<file path="config.mk">
export PLATFORM = ihp-sg13g2
export DESIGN_NAME = fc_addrgener_param_2
export DESIGN_NICKNAME = d
export VERILOG_FILES = /design/src/rtl/fc_addrgener_param_2.sv
export SDC_FILE = /design/constraint.sdc
export NUM_CORES = 1
export LEC_CHECK = 0
export ABC_AREA = 1
export BUFFER_PORTS_ARGS = -buffer_cell sg13g2_buf_2
export CAP_MARGIN = 20
export CORE_ASPECT_RATIO = 0.5
export CORE_MARGIN = 18
export CORE_UTILIZATION = 40
export DETAILED_ROUTE_END_ITERATION = 7
export PLACE_DENSITY = 0.59
export SLEW_MARGIN = 5
export SYNTH_ARGS = -nofsm -noshare
export SYNTH_HDL_FRONTEND = slang
export SYNTH_SLANG_ARGS = --single-unit
</file>
<file path="constraint.sdc">
create_clock -name clk -period 1.41 [get_ports clk]
set_clock_uncertainty 0.1 [all_clocks]
set_input_delay 0.141 -clock clk [delete_from_list [all_inputs] [get_ports clk]]
set_output_delay 0.141 -clock clk [all_outputs]
set_load 0.005 [all_outputs]
</file>
<file path="src/rtl/fc_addrgener_param_2.sv">
// Address generator for the FC layer engine: sweeps the input-neuron buffer two words per
// beat for every output-neuron group, with a linear weight address and accumulator flags.
module fc_addrgener_param_2 #(
  parameter int FC_INNEURON_ADDR_WIDTH = 10,
  parameter int FC_WEIGHT_ADDR_WIDTH   = 11,
  parameter int FC_GROUP_WIDTH         = 4,
  parameter int INNEURON               = 1024,
  parameter int OUTNEURON              = 64,
  parameter int PI                     = 4,
  parameter int PO                     = 4
) (
  input  logic                              clk,
  input  logic                              reset,
  input  logic                              start,
  input  logic                              enable,
  output logic                              busy,
  output logic [FC_INNEURON_ADDR_WIDTH-1:0] addra,
  output logic [FC_INNEURON_ADDR_WIDTH-1:0] addrb,
  output logic                              valid,
  output logic                              valid_b,
  output logic [FC_WEIGHT_ADDR_WIDTH-1:0]   weight_addr,
  output logic [FC_GROUP_WIDTH-1:0]         group_idx,
  output logic                              acc_clear,
  output logic                              acc_last,
  output logic                              done,
  output logic [1:0]                        state_dbg
);

  localparam int AW = FC_INNEURON_ADDR_WIDTH;
  localparam int WW = FC_WEIGHT_ADDR_WIDTH;
  localparam int GW = FC_GROUP_WIDTH;
  localparam int D  = INNEURON / PI;
  localparam int B  = (D + 1) / 2;
  localparam int G  = OUTNEURON / PO;

  localparam logic [AW-1:0] K_LAST  = AW'(B - 1);
  localparam logic [GW-1:0] G_LAST  = GW'(G - 1);
  localparam logic [AW:0]   D_WORDS = (AW + 1)'(D);

  typedef enum logic [1:0] {
    S_IDLE = 2'd0,
    S_RUN  = 2'd1,
    S_DONE = 2'd2
  } state_t;

  state_t          state_q, state_d;
  logic [AW-1:0]   k_q, k_d;
  logic [GW-1:0]   g_q, g_d;
  logic [WW-1:0]   w_q, w_d;

  logic [AW-1:0]   addra_q, addra_d;
  logic [AW-1:0]   addrb_q, addrb_d;
  logic            valid_q, valid_d;
  logic            valid_b_q, valid_b_d;
  logic [WW-1:0]   weight_addr_q, weight_addr_d;
  logic [GW-1:0]   group_idx_q, group_idx_d;
  logic            acc_clear_q, acc_clear_d;
  logic            acc_last_q, acc_last_d;
  logic            done_q, done_d;

  // Odd word of the current beat, one bit wider so 2k+1 == D is representable.
  logic [AW:0]     odd_word;
  logic            beat_last;
  logic            pass_last;

  assign odd_word  = {k_q, 1'b1};
  assign beat_last = (k_q == K_LAST);
  assign pass_last = beat_last && (g_q == G_LAST);

  always_comb begin
    state_d       = state_q;
    k_d           = k_q;
    g_d           = g_q;
    w_d           = w_q;
    addra_d       = addra_q;
    addrb_d       = addrb_q;
    weight_addr_d = weight_addr_q;
    group_idx_d   = group_idx_q;
    valid_d       = 1'b0;
    valid_b_d     = 1'b0;
    acc_clear_d   = 1'b0;
    acc_last_d    = 1'b0;
    done_d        = 1'b0;

    case (state_q)
      S_IDLE: begin
        if (start) begin
          state_d = S_RUN;
          k_d     = '0;
          g_d     = '0;
          w_d     = '0;
        end
      end

      S_RUN: begin
        if (enable) begin
          valid_d       = 1'b1;
          addra_d       = {k_q[AW-2:0], 1'b0};
          valid_b_d     = (odd_word < D_WORDS);
          addrb_d       = (odd_word < D_WORDS) ? odd_word[AW-1:0] : '0;
          weight_addr_d = w_q;
          group_idx_d   = g_q;
          acc_clear_d   = (k_q == '0);
          acc_last_d    = beat_last;

          // Counters stop on the final beat so they never leave their legal range.
          if (pass_last) begin
            state_d = S_DONE;
          end else begin
            w_d = w_q + WW'(1);
            if (beat_last) begin
              k_d = '0;
              g_d = g_q + GW'(1);
            end else begin
              k_d = k_q + AW'(1);
            end
          end
        end
      end

      S_DONE: begin
        state_d = S_IDLE;
        done_d  = 1'b1;
      end

      default: begin
        state_d = S_IDLE;
      end
    endcase
  end

  always_ff @(posedge clk or negedge reset) begin
    if (!reset) begin
      state_q       <= S_IDLE;
      k_q           <= '0;
      g_q           <= '0;
      w_q           <= '0;
      addra_q       <= '0;
      addrb_q       <= '0;
      valid_q       <= 1'b0;
      valid_b_q     <= 1'b0;
      weight_addr_q <= '0;
      group_idx_q   <= '0;
      acc_clear_q   <= 1'b0;
      acc_last_q    <= 1'b0;
      done_q        <= 1'b0;
    end else begin
      state_q       <= state_d;
      k_q           <= k_d;
      g_q           <= g_d;
      w_q           <= w_d;
      addra_q       <= addra_d;
      addrb_q       <= addrb_d;
      valid_q       <= valid_d;
      valid_b_q     <= valid_b_d;
      weight_addr_q <= weight_addr_d;
      group_idx_q   <= group_idx_d;
      acc_clear_q   <= acc_clear_d;
      acc_last_q    <= acc_last_d;
      done_q        <= done_d;
    end
  end

  // busy comes straight from the state flop, so it drops in the same cycle done pulses.
  assign busy        = (state_q != S_IDLE);
  assign addra       = addra_q;
  assign addrb       = addrb_q;
  assign valid       = valid_q;
  assign valid_b     = valid_b_q;
  assign weight_addr = weight_addr_q;
  assign group_idx   = group_idx_q;
  assign acc_clear   = acc_clear_q;
  assign acc_last    = acc_last_q;
  assign done        = done_q;
  assign state_dbg   = state_q;

endmodule

</file>
Word-level counts from Yosys, hierarchy flattened
Index checks and enable logic that the tools add are counted.
{"block": "totals", "ff_bits": 66, "inputBits": 4, "out_inout_bits": 43, "word_cells": 63}
{"block": "classes", "addsub": 3, "n_lt_le_gt_ge": 1, "eq_ne": 9, "n_mux": 28, "n_reduce_logical": 9}
{"operator": "$mux 10", "n": 5}
{"operator": "$mux 11", "n": 3}
{"operator": "$pmux 11 s2", "n": 1}
{"operator": "$pmux 10 s2", "n": 1}
{"operator": "$mux 4", "n": 4}
{"operator": "$add 11x1->11 const B", "n": 1}
{"operator": "$lt 11x9->1 const B", "n": 1}
{"operator": "$add 10x1->10 const B", "n": 1}
{"operator": "$eq 10x7->1 const B", "n": 1}
{"operator": "$logic_not 10->1", "n": 1}
{"operator": "$ne 2x2->1 const B", "n": 5}
{"operator": "$mux 1", "n": 9}
{"operator": "$pmux 4 s2", "n": 1}
{"operator": "$mux 2", "n": 3}
{"operator": "$reduce_and 5->1", "n": 1}
{"operator": "$add 4x1->4 const B", "n": 1}
{"operator": "$eq 4x4->1 const B", "n": 1}
{"operator": "$pmux 2 s2", "n": 1}
{"operator": "$reduce_and 4->1", "n": 1}
{"operator": "$reduce_bool 2->1", "n": 2}
{"operator": "$reduce_and 3->1", "n": 1}
{"operator": "$eq 2x1->1 const B", "n": 1}
{"operator": "$eq 2x2->1 const B", "n": 1}
{"operator": "$logic_not 2->1", "n": 1}
{"operator": "other kinds (2)", "n": 2}

Depth between registers and ports, before layout
Gate-level depths: netlist of run 1.
{"block": "depth", "depth_word": 5, "depth_mapped": 12, "depth_no_buf": 11}

Least setup slack after synthesis of run 1
Ideal clock, no wire load.
{"block": "synth_path", "kind": "register -> register", "startpoint": "reg state_q[1] (netlist: state_dbg[1])", "endpoint": "reg g_q[1]", "setup_ps": 117, "t_arrival_ps": 981, "t_required_ps": 1193, "setup_slack_ps": 213, "path_stages_with_launch": 13, "path_buffers": 1, "period_less_slack_ps": 1197, "path_cell_list": "dfrbpq_1 > inv_4 > nand2_2 > inv_4 > nand2_2 > o21ai_1 > nor2_2 > nor2b_2 > buf_8 > nand2_2 > inv_2 > nand2_1 > nand2_1"}
{"block": "synth_between", "elab_chain_len": 3, "word_cells_on_any_way": 9, "classes_between": "eq/ne (5); mux (1); reduce/logical (3)"}
{"item": "start: declaration", "line": "46", "text": "state_t state_q, state_d;"}
{"item": "start signal: assignment", "line": "148", "text": "state_q <= state_d;"}
{"item": "$eq 2x1->1 / $logic_not 2->1 (equally long branches)", "line": "85", "text": "case (state_q)"}
{"item": "$ne 2x2->1 (no source line) / $reduce_bool 2->1 (equally long branches)"}
{"item": "$reduce_and 5->1 (no source line)"}
{"item": "end signal: assignment", "line": "150", "text": "g_q <= g_d;"}
{"item": "end: declaration", "line": "48", "text": "logic [GW-1:0] g_q, g_d;"}
Several ways; a longest one is shown, not always the timed one.
A chain may end at the register's enable or synchronous reset.

Worst setup path after layout of run 1
{"block": "layout_path", "startpoint": "reg k_q[4]", "endpoint": "reg w_q[1]"}
{"block": "layout_between", "elab_chain_len": 4}
{"item": "start: declaration", "line": "47", "text": "logic [AW-1:0] k_q, k_d;"}
{"item": "start signal: assignment", "line": "149", "text": "k_q <= k_d;"}
{"item": "$eq 10x7->1", "line": "67", "text": "assign beat_last = (k_q == K_LAST);"}
{"item": "$logic_and 1x1->1", "line": "68", "text": "assign pass_last = beat_last && (g_q == G_LAST);"}
{"item": "$ne 2x2->1 (no source line)"}
{"item": "$reduce_and 4->1 (no source line)"}
{"item": "end signal: assignment", "line": "151", "text": "w_q <= w_d;"}
{"item": "end: declaration", "line": "49", "text": "logic [WW-1:0] w_q, w_d;"}
Every way passes these cells.

==> key figures, run 1 <==
Run status
  – Outcome: complete, but fails checks
  – Failing checks: max-fanout violations

STA
  – Fin crit share: 90.05%
  – Endpoints failing hold: 0
  – Pins over their fanout limit: 1
  – Setup TNS: 0 ps
  – Final Slew Violations: 0
  – Slew headroom: 86.82%
  – RSZ-0062 raised after global routing: false
  – Highest Clock Rate: about 0.79 GHz
  – Min cycle time layout: approximately 1300 ps
  – Actual transition at the worst max-transition pin: 330.5 ps
  – Setup violators final: 0

Routing
  – Via count: about 2300
  – Drt first pass iters: 4
  – Final WL: roughly 9.4 mm
  – DR WL Metal3: between 4 and 5 mm
  – Vias per inst: about 5.7
  – Residual DRC count: 0
  – Metal2 WL: 4.839 mm
  – DR iter-0 viols: approximately 150
  – DR WL/cell: 23.15 um
  – Final ANT Viol Nets: 0
  – Metal4 routed WL: around 150 um

GRT
  – Largest net degree at the start of global routing: 17
  – Initial antenna violation count: 0
  – Tot GR Track Use: just under 6%
  – First-pass GRT wire length: between 15 and 20 mm
  – Vias in the first global route: around 2500
  – GRT Residual Overflow: 0

Setup path
  – Crit path required time: between 1000 and 1500 ps
  – Crit path capture type: flip-flop
  – Worst r2r src: k_q[4]$_DFFE_PN0P_
  – Worst Setup SP: k_q[4]$_DFFE_PN0P_
  – Critical Path Fanout Max: 4
  – Crit start category: flip-flop
  – Crit path kind: reg -> reg
  – Register-to-register setup slack: around 140 ps
  – Arrival @ worst endpoint: approximately 1300 ps
  – Reg-to-Reg End: w_q[1]$_DFFE_PN0P_
  – FF-to-FF path depth: 10

Synthesis
  – Area leader, netlist: dfrbpq_1
  – Synth area leaders: dfrbpq_1 (60%), nand2_1 (7.5%), a21oi_1 (5.9%)
  – Avg Inst Size Synth: 16.69 um^2
  – Top FF cell, synth: dfrbpq_1
  – Netlist cell types: 24
  – FF+latch count, synth: 64
  – Fraction of post-synthesis cell area in the top cell type by area: approximately three fifths
  – Post-Syn Area: ~5300 um^2
  – Seq/Total Area, Yosys: about three fifths
  – Mapped Cells: 315
  – Ys Warns: 1

Finish
  – Seq. cell area: 3139 um^2
  – Layout cell share with drive strength beyond 1: between 20% and 30%
  – Non-Filler Instances: between 400 and 500
  – Multi-input gate area: 1747 um^2
  – Area grow syn2layout: 27.09%
  – Layout Nets: a little over 400
  – Cell area after layout: 6682 um^2
  – Fin util: around 52%
  – Fillers: 729
  – Ant diodes: 0

Pwr
  – Pleak: around 430 nW
  – Pwr Density: a little over 1000 nW/um^2
  – Worst IR drop on VDD: 10350 uV
  – Pwr Total: just under 7 mW

Floorplan
  – # IOs: 47
  – Die Y-Extent: between 100 and 150 um
  – Core Rows: 21
  – Num tapcells: 0
  – Initial core utilization: around 41%
  – Core Region: approximately 13000 um^2
  – Die Footprint: around 23000 um^2
  – DIE WIDTH: about 200 um

Clocking
  – TritonCTS clock tree: done
  – Deepest clock path buffer count: 2
  – CTS Buf Count: 17
  – Root buffer cell: buf_8
  – Clk slew on worst S/H paths: roughly 30 ps
  – H-Tree Depth: 4
  – Clock Latency Late Sink: 290 ps
  – Clock Sinks: 64

Min path
  – Hold_sp: start
  – Worst hold stages: 3
  – WHS Endpoint: state_dbg[1]$_DFFE_PN0P_
  – Worst Hold Class: in -> reg

Placement
  – DP Cell Count: 381
  – Placed cell areas: about 5800 um^2
  – Dpl hpwl: a little over 7 mm
  – Gpl congestion: approximately 0.46
  – Number of port buffers: 43

Flow run
  – # Max-Cap Violations: 0
cell type report:
class,instances,share of cell area (%)
Multi-Input combinational cell,199,26.15
Clock buffer,17,11.21
Timing Repair Buffer,86,12.06
Sequential cell,64,46.97
Inverter,38,3.285
Tie cell,3,0.3258
what timing repair did:
action / 4_1_cts / 5_1_grt
resized for setup: 1 / 10
endpoints found under the hold margin: 4 / 0
hold buffers: 1 / 0
pin swaps: 0 / 3
endpoints found under the setup margin: 5 / 24
setup buffers: 0 / 8
cells in the mapped netlist, types with 2 or more instances:
library cell	number
dfrbpq_1	64
nand2_1	54
inv_1	35
nor2_1	35
a21oi_1	34
o21ai_1	27
nand3_1	17
buf_1	9
nor3_1	8
mux2_1	6
buf_8	4
nand2_2	4
nand2b_1	4
nor2_2	3
inv_4	2
cells by family (layout without fill, tap and decap cells):
logic type	count (synthesis)	after routing	share of synthesized area, %
buffers and inverters	51	141	7.212
muxes	6	6	2.070
AOI/OAI and AO/OA	62	62	10.77
DFF	64	64	59.63
xor gates and xnor gates	1	1	0.2761
and+or+nand+nor	130	130	19.91
other	1	3	0.1380
stage by stage:
step | hold WS (ps) | setup WS, ps
2_1_floorplan | 138.0 | 212.9
3_3_place_gp | 177.3 | 81.47
3_5_place_dp | 182.2 | 2.433
4_1_cts | 47.93 | 38.97
5_1_grt | 62.37 | 4.206
6_report | 66.07 | 140.3
worst max path at each step:
| stage | to | slack, ps | cells past startpoint |
|---|---|---|---|
| after floorplan | g_q[1]$_DFFE_PN0P_ | 210 | 12 |
| after global placement | k_q[5]$_DFFE_PN0P_ | 80 | 9 |
| after detailed placement | w_q[4]$_DFFE_PN0P_ | 2 | 7 |
| after CTS | w_q[3]$_DFFE_PN0P_ | 40 | 9 |
| after global routing | w_q[3]$_DFFE_PN0P_ | 4 | 9 |
| final | w_q[1]$_DFFE_PN0P_ | 140 | 10 |
metal layers:
metal   up-vias  share of wire, %  global-route usage [%]
Metal1     1252                 -                       -
Metal2     1052                51                   13.89
Metal3       33                47                   9.897
Metal4        0               1.6                  0.1159
Metal5        -                 0                       0
critical path: stages (launching register included):
cell,delay (ps)
dfrbpq_1,200
nand3_1,160
nor2_2,110
nand2b_1,110
nor2_2,80
nand2b_1,90
nand2_2,60
buf_2,100
nor2_1,50
nor2_1,60
nor2_1,40
cell usage in the layout, fill, tap and decap left out:
master,n
a21o_1,1
a21oi_1,34
buf_1,28
buf_16,16
buf_2,51
buf_4,2
buf_8,5
dfrbpq_1,62
dfrbpq_2,2
dlygate4sd3_1,1
inv_1,35
inv_2,1
inv_4,2
mux2_1,6
nand2_1,54
nand2_2,4
nand2b_1,4
nand3_1,17
nand3b_1,1
nand4_1,1
nor2_1,34
nor2_2,4
nor2b_1,1
nor2b_2,1
nor3_1,7
nor3_2,2
o21ai_1,27
tielo,3
xnor2_1,1
power breakdown:
group | total (mW) | switching (mW) | internal [mW]
logic | 1.20 | 0.651 | 0.554
clock network | 2.32 | 0.631 | 1.69
registers | 3.38 | 0.190 | 3.19
total | 6.91 | 1.47 | 5.43
state kept, by name, summed over array words and instances (netlist names):
name         count
g_q              4
weight_addr     11
done             1
addra            9
w_q             11
valid            1
valid_b          1
acc_clear        1
addrb            8
k_q             10
acc_last         1
group_idx        4
state_dbg        2
Power figures use the tool's default switching activity.
==> inputs of run 2 (changes only) <==
- BUFFER_PORTS_ARGS: -buffer_cell sg13g2_buf_2 -> -buffer_cell sg13g2_buf_4
- REMOVE_ABC_BUFFERS: unset -> 1
==> key figures, run 2 (synthesis results as in run 1) <==
Run status
  – Outcome: complete, but fails checks
  – Failing checks: max-fanout violations

Routing
  – Drt first pass iters: 4
  – Residual DRC count: 0
  – Final ANT Viol Nets: 0
  – Final WL: roughly 9 mm
  – DR iter-0 viols: ~120
  – DR WL/cell: approximately 22 um
  – Vias per inst: slightly below 6
  – Via count: between 2000 and 2500

Setup path
  – Crit path capture type: flip-flop
  – CP top delay family: simple AND/OR/NAND/NOR gates
  – Crit start category: flip-flop
  – Stages on worst setup path: 9
  – Crit path required time: 1480 ps
  – Crit path kind: reg -> reg
  – Most used cell along the critical path: nand2_2
  – Critical Path Fanout Max: 8
  – Critical-path top delay cell: dfrbpq_1
  – Worst Path Buf+Inv: 2
  – Crit path largest cell delay: between 200 and 250 ps
  – Arrival @ worst endpoint: 1410 ps
  – FF-to-FF path depth: 9
  – Critical-path cell list: nand2_2 -> inv_4 -> nand2_2 -> o21ai_1 -> nor2_2 -> nor2b_2 -> buf_4 -> nand3_1 -> nand2_1

STA
  – Setup TNS: 0 ps
  – Highest Clock Rate: roughly 0.74 GHz
  – Slew headroom: roughly nine tenths
  – Worst hold slack: ~120 ps
  – RSZ-0062 raised after global routing: true
  – Pins over their fanout limit: 1
  – Endpoints failing hold: 0
  – Final Slew Violations: 0
  – Min cycle time layout: 1345 ps
  – Actual transition at the worst max-transition pin: ~230 ps
  – Setup violators final: 0
  – Fin crit share: between 90% and 100%

Pwr
  – Net Switching: about 1.5 mW
  – Pwr Density: 1021 nW/um^2
  – Internal: 5.573 mW
  – Sequential power share: approximately half
  – Comb power frac: between 10% and 20%
  – Worst IR drop on VDD: 15620 uV
  – Sw Ratio: a little over a fifth
  – Clock share of power: about 33%
  – Pleak: 421.8 nW

Clocking
  – Deepest clock path buffer count: 2
  – Root buffer cell: buf_8
  – CTS Buf Count: 17
  – Clock Sinks: 64
  – TritonCTS clock tree: done
  – H-Tree Depth: 4
  – Clock Latency Late Sink: 290 ps
  – Clk slew on worst S/H paths: about 30 ps

Finish
  – Non-Filler Instances: between 400 and 500
  – Layout cell share with drive strength beyond 1: around 20%
  – Commonest cells after routing, fill and taps aside: dfrbpq_1 (63), nand2_1 (54), buf_4 (45), buf_1 (36)
  – Fillers: 715
  – Ant diodes: 0
  – Area grow syn2layout: 31.30%
  – Most common cell after layout, fill and taps aside: dfrbpq_1
  – Layout Nets: 417

Floorplan
  – Die Footprint: approximately 23000 um^2
  – Num tapcells: 0
  – Core Rows: 21
  – Die Y-Extent: 117.1 um
  – Initial core utilization: 40.95%
  – DIE WIDTH: around 200 um
  – # IOs: between 40 and 50
  – Core Region: ~13000 um^2

GRT
  – Tot GR Track Use: under 10%
  – Vias in the first global route: approximately 2500
  – Initial antenna violation count: 0
  – GRT Residual Overflow: 0
  – Largest net degree at the start of global routing: 17
  – First-pass GRT wire length: between 15 and 20 mm

Placement
  – Gpl congestion: ~0.46
  – Dpl hpwl: slightly above 7 mm
  – Number of port buffers: 43
  – DP Cell Count: between 300 and 400

Min path
  – Worst Hold Class: in -> reg
  – Worst hold stages: 5

Flow run
  – # Max-Cap Violations: 0
[run 2: cell count changes in the layout (fill, tap and decap cells not counted)]
cell	before	now
buf_1	28	36
dfrbpq_2	2	1
dfrbpq_1	62	63
buf_2	51	6
buf_4	2	45
buf_8	5	3
nor2_1	34	35
nor2_2	4	3
[run 2: cell type report]
| class | instances | area (um^2) | area share [%] |
|---|---|---|---|
| Sequential cell | 64 | 3137 | 45.44 |
| Multi-Input combinational cell | 199 | 1744 | 25.26 |
| Tie cell | 3 | 21.77 | 0.3154 |
| Clock buffer | 17 | 749.3 | 10.85 |
| Inverter | 38 | 219.5 | 3.180 |
| Timing Repair Buffer | 90 | 1032 | 14.95 |
[run 2: timing repair]
item / in CTS / in global routing
gates resized for setup: 0 / 8
hold buffers: 1 / 0
setup buffers: 0 / 4
endpoints found under the setup margin: 0 / 22
hold endpoints to repair: 3 / 0
[run 2: power by group through the flow]
stage               clock network [mW]  logic [mW]  registers (mW)
finish                            2.31        1.34            3.39
global route                      2.44        1.51            3.43
CTS                               2.36        1.34            3.39
global placement                     0        1.32            3.40
floorplan                            0       0.591            3.38
detailed placement                   0        1.33            3.41
[run 2: worst register-to-register path, stage by stage (launching register included)]
cell,delay (ps)
dfrbpq_1,230
nand2_2,90
inv_4,40
nand2_2,30
o21ai_1,80
nor2_2,80
nor2b_2,230
buf_4,180
nand3_1,110
nand2_1,60
[run 2: metal layers]
metal | vias up | wire length, um | track usage [%]
Metal5 | - | 0 | 0
Metal4 | 0 | 129 | 0
Metal3 | 38 | 4154 | 9.331
Metal2 | 1080 | 4918 | 14.29
Metal1 | 1257 | - | -
[run 2: path summary, 6_finish.rpt]
| check | from | end | slack, ps |
|---|---|---|---|
| max | state_dbg[0]$_DFFE_PN0P_ | w_q[8]$_DFFE_PN0P_ | 70 |
| min | enable | valid_b$_DFF_PN0_ | 120 |
| max reg2reg | state_dbg[0]$_DFFE_PN0P_ | w_q[8]$_DFFE_PN0P_ | 70 |
| min reg2reg | addrb[6]$_DFFE_PN0P_ | addrb[6]$_DFFE_PN0P_ | 190 |
| max in group asynchronous | reset | weight_addr[4]$_DFFE_PN0P_ | 430 |
| min in group asynchronous | reset | group_idx[2]$_DFFE_PN0P_ | 330 |
[run 2: metrics by stage]
step                      util (%)  setup WS (ps)  cell area, um^2  power, mW
after floorplan                  -         -355.9             5113      3.968
after CTS                    53.33          19.65             6848      7.094
after detailed placement     47.36          22.01             6082      4.742
after global placement       47.36          74.82             6082      4.714
after global routing         53.77         -6.687             6904      7.382
final                        53.77          65.23             6904      7.047
==> inputs of run 3 (changes only) <==
- ABC_AREA: 1 -> unset
- CAP_MARGIN: 20 -> unset
==> key figures, run 3 <==
GRT
  – GRT Residual Overflow: 0
  – Vias in the first global route: roughly 2400
  – Initial antenna violation count: 0
  – Tot GR Track Use: 5.706%
  – First-pass GRT wire length: 15.11 mm
  – Largest net degree at the start of global routing: 17

Min path
  – Worst Hold Class: in -> reg
  – Hold_sp: enable
  – WHS Endpoint: state_dbg[0]$_DFFE_PN0P_
  – Worst hold stages: 4

Setup path
  – FF-to-FF path depth: 6
  – Crit path largest cell delay: 220 ps
  – Crit path kind: reg -> reg
  – Critical-path cell list: and4_1 -> and4_1 -> a21o_2 -> buf_2 -> or3_1 -> a21oi_1
  – Arrival @ worst endpoint: about 1400 ps
  – Crit path required time: approximately 1500 ps
  – Crit path capture type: flip-flop
  – Crit start category: flip-flop
  – Worst r2r src: g_q[3]$_DFFE_PN0P_
  – CP top delay family: simple AND/OR/NAND/NOR gates
  – Register-to-register setup slack: approximately 120 ps
  – Critical-path top delay cell: and4_1
  – Worst Path Buf+Inv: 1
  – Critical Path Fanout Max: 8
  – Reg-to-Reg End: k_q[2]$_DFFE_PN0P_
  – Most used cell along the critical path: and4_1

Routing
  – Vias per inst: between 6 and 7
  – Final WL: 9.095 mm
  – Drt first pass iters: 4
  – DR iter-0 viols: between 90 and 100
  – Final ANT Viol Nets: 0
  – Via count: 2162
  – Residual DRC count: 0
  – DR WL/cell: 25.76 um

Synthesis
  – Most common cell in the netlist: dfrbpq_1
  – Netlist cell types: 32
  – Post-Syn Area: between 5000 and 6000 um^2
  – Avg Inst Size Synth: roughly 20 um^2
  – Top FF cell, synth: dfrbpq_1
  – FF+latch count, synth: 64
  – Fraction of post-synthesis cell area in the top cell type by area: 60.34%
  – Top cells by count, synth: dfrbpq_1 (64), o21ai_1 (22), mux2_1 (21), nand2_1 (18), a21oi_1 (17)
  – Seq/Total Area, Yosys: between 60% and 70%
  – Synth area leaders: dfrbpq_1 (60%), mux2_1 (7.3%), o21ai_1 (3.8%)
  – Ys Warns: 1
  – Mapped Cells: 260
  – Area leader, netlist: dfrbpq_1

Finish
  – Multi-input gate area: ~1800 um^2
  – Fillers: 703
  – Seq. cell area: around 3100 um^2
  – Ant diodes: 0
  – Layout Nets: 359
  – Commonest cells after routing, fill and taps aside: dfrbpq_1 (64), buf_4 (45), buf_1 (36), o21ai_1 (22), mux2_1 (21)
  – Non-Filler Instances: between 300 and 400
  – Fin util: a little over half
  – Area grow syn2layout: 30.97%
  – Layout cell share with drive strength beyond 1: roughly 21%
  – Most common cell after layout, fill and taps aside: dfrbpq_1

Floorplan
  – Die Footprint: between 20000 and 25000 um^2
  – Die Y-Extent: 116.6 um
  – Num tapcells: 0
  – Core Rows: 21
  – Core Region: roughly 13000 um^2
  – # IOs: 47
  – DIE WIDTH: about 200 um
  – Initial core utilization: about two fifths

Clocking
  – Deepest clock path buffer count: 2
  – Clk slew on worst S/H paths: 30 ps
  – Clock Sinks: 64
  – Root buffer cell: buf_8
  – TritonCTS clock tree: done
  – H-Tree Depth: 4
  – CTS Buf Count: 17
  – Clock Latency Late Sink: 290 ps

STA
  – Highest Clock Rate: 0.7736 GHz
  – Actual transition at the worst max-transition pin: 247.9 ps
  – Final Slew Violations: 0
  – Pins over their fanout limit: 1
  – Setup violators final: 0
  – Min cycle time layout: ~1300 ps
  – Setup TNS: 0 ps
  – Endpoints failing hold: 0
  – Fin crit share: about nine tenths
  – RSZ-0062 raised after global routing: false
  – Worst hold slack: between 20 and 25 ps
  – Slew headroom: 90.11%

Pwr
  – Worst IR drop on VDD: between 10000 and 15000 uV
  – Pwr Density: ~840 nW/um^2
  – Pleak: 423.0 nW

Run status
  – Outcome: complete, but fails checks
  – Failing checks: max-fanout violations

Placement
  – Gpl congestion: 0.4809
  – DP Cell Count: 330
  – Number of port buffers: 43
  – Dpl hpwl: 6.958 mm

Flow run
  – # Max-Cap Violations: 0
## run 3: worst max-delay path by stage
stage	to	from	cells past startpoint
detailed placement	w_q[9]$_DFFE_PN0P_	g_q[3]$_DFFE_PN0P_	6
global route	k_q[3]$_DFFE_PN0P_	g_q[3]$_DFFE_PN0P_	6
CTS	w_q[9]$_DFFE_PN0P_	g_q[3]$_DFFE_PN0P_	6
finish	k_q[2]$_DFFE_PN0P_	g_q[3]$_DFFE_PN0P_	6
global placement	k_q[9]$_DFFE_PN0P_	k_q[2]$_DFFE_PN0P_	6
floorplan	acc_clear$_DFF_PN0_	state_dbg[0]$_DFFE_PN0P_	4
## run 3: cell families (layout without fill, tap and decap cells)
logic type / Yosys count / after routing / synth area share, %
compound gates: 52 / 52 / 9.773
xor+xnor: 3 / 3 / 0.8380
buf+inv: 27 / 118 / 4.260
flops: 64 / 64 / 60.34
mux: 21 / 21 / 7.333
other cells: 1 / 3 / 0.1397
simple gates: 92 / 92 / 17.32
## run 3: cell type report
class	count	area share [%]
clock buffer	17	11.01
sequential	64	46.07
inverter	14	1.120
timing repair buffer	87	14.45
multi-input combinational	168	27.03
tie	3	0.3199
## run 3: metal layers
layer,routed length (um),track usage [%],vias to the layer above
Metal2,4833,13.97,976
Metal3,4154,9.390,23
Metal4,106,0,0
Metal5,0,0,-
Metal1,-,-,1163
## run 3: power by group
part | switching (mW) | total, mW | internal, mW
sequential | 0.125 | 2.92 | 2.80
clock | 0.621 | 2.31 | 1.69
combinational | 0.212 | 0.498 | 0.286
## run 3: stage by stage
step,total power [mW],worst slack [ps],cell area (um^2)
6_report,5.735,117.3,6806
5_1_grt,5.930,5.184,6806
4_1_cts,5.780,6.853,6762
3_5_place_dp,3.445,26.21,5980
3_3_place_gp,3.426,98.13,5980
2_1_floorplan,3.143,-479.8,5066
## run 3: worst register-to-register path, stage delays in order, from the launching register on
cell	delay [ps]
dfrbpq_1	210
and4_1	190
and4_1	220
a21o_2	160
buf_2	130
or3_1	90
a21oi_1	60
## run 3: repair_timing
action | CTS | global route
setup buffers | 0 | 4
resized for setup | 0 | 3
hold buffers | 2 | 0
endpoints found under the hold margin | 2 | 0
setup endpoints to repair | 0 | 16
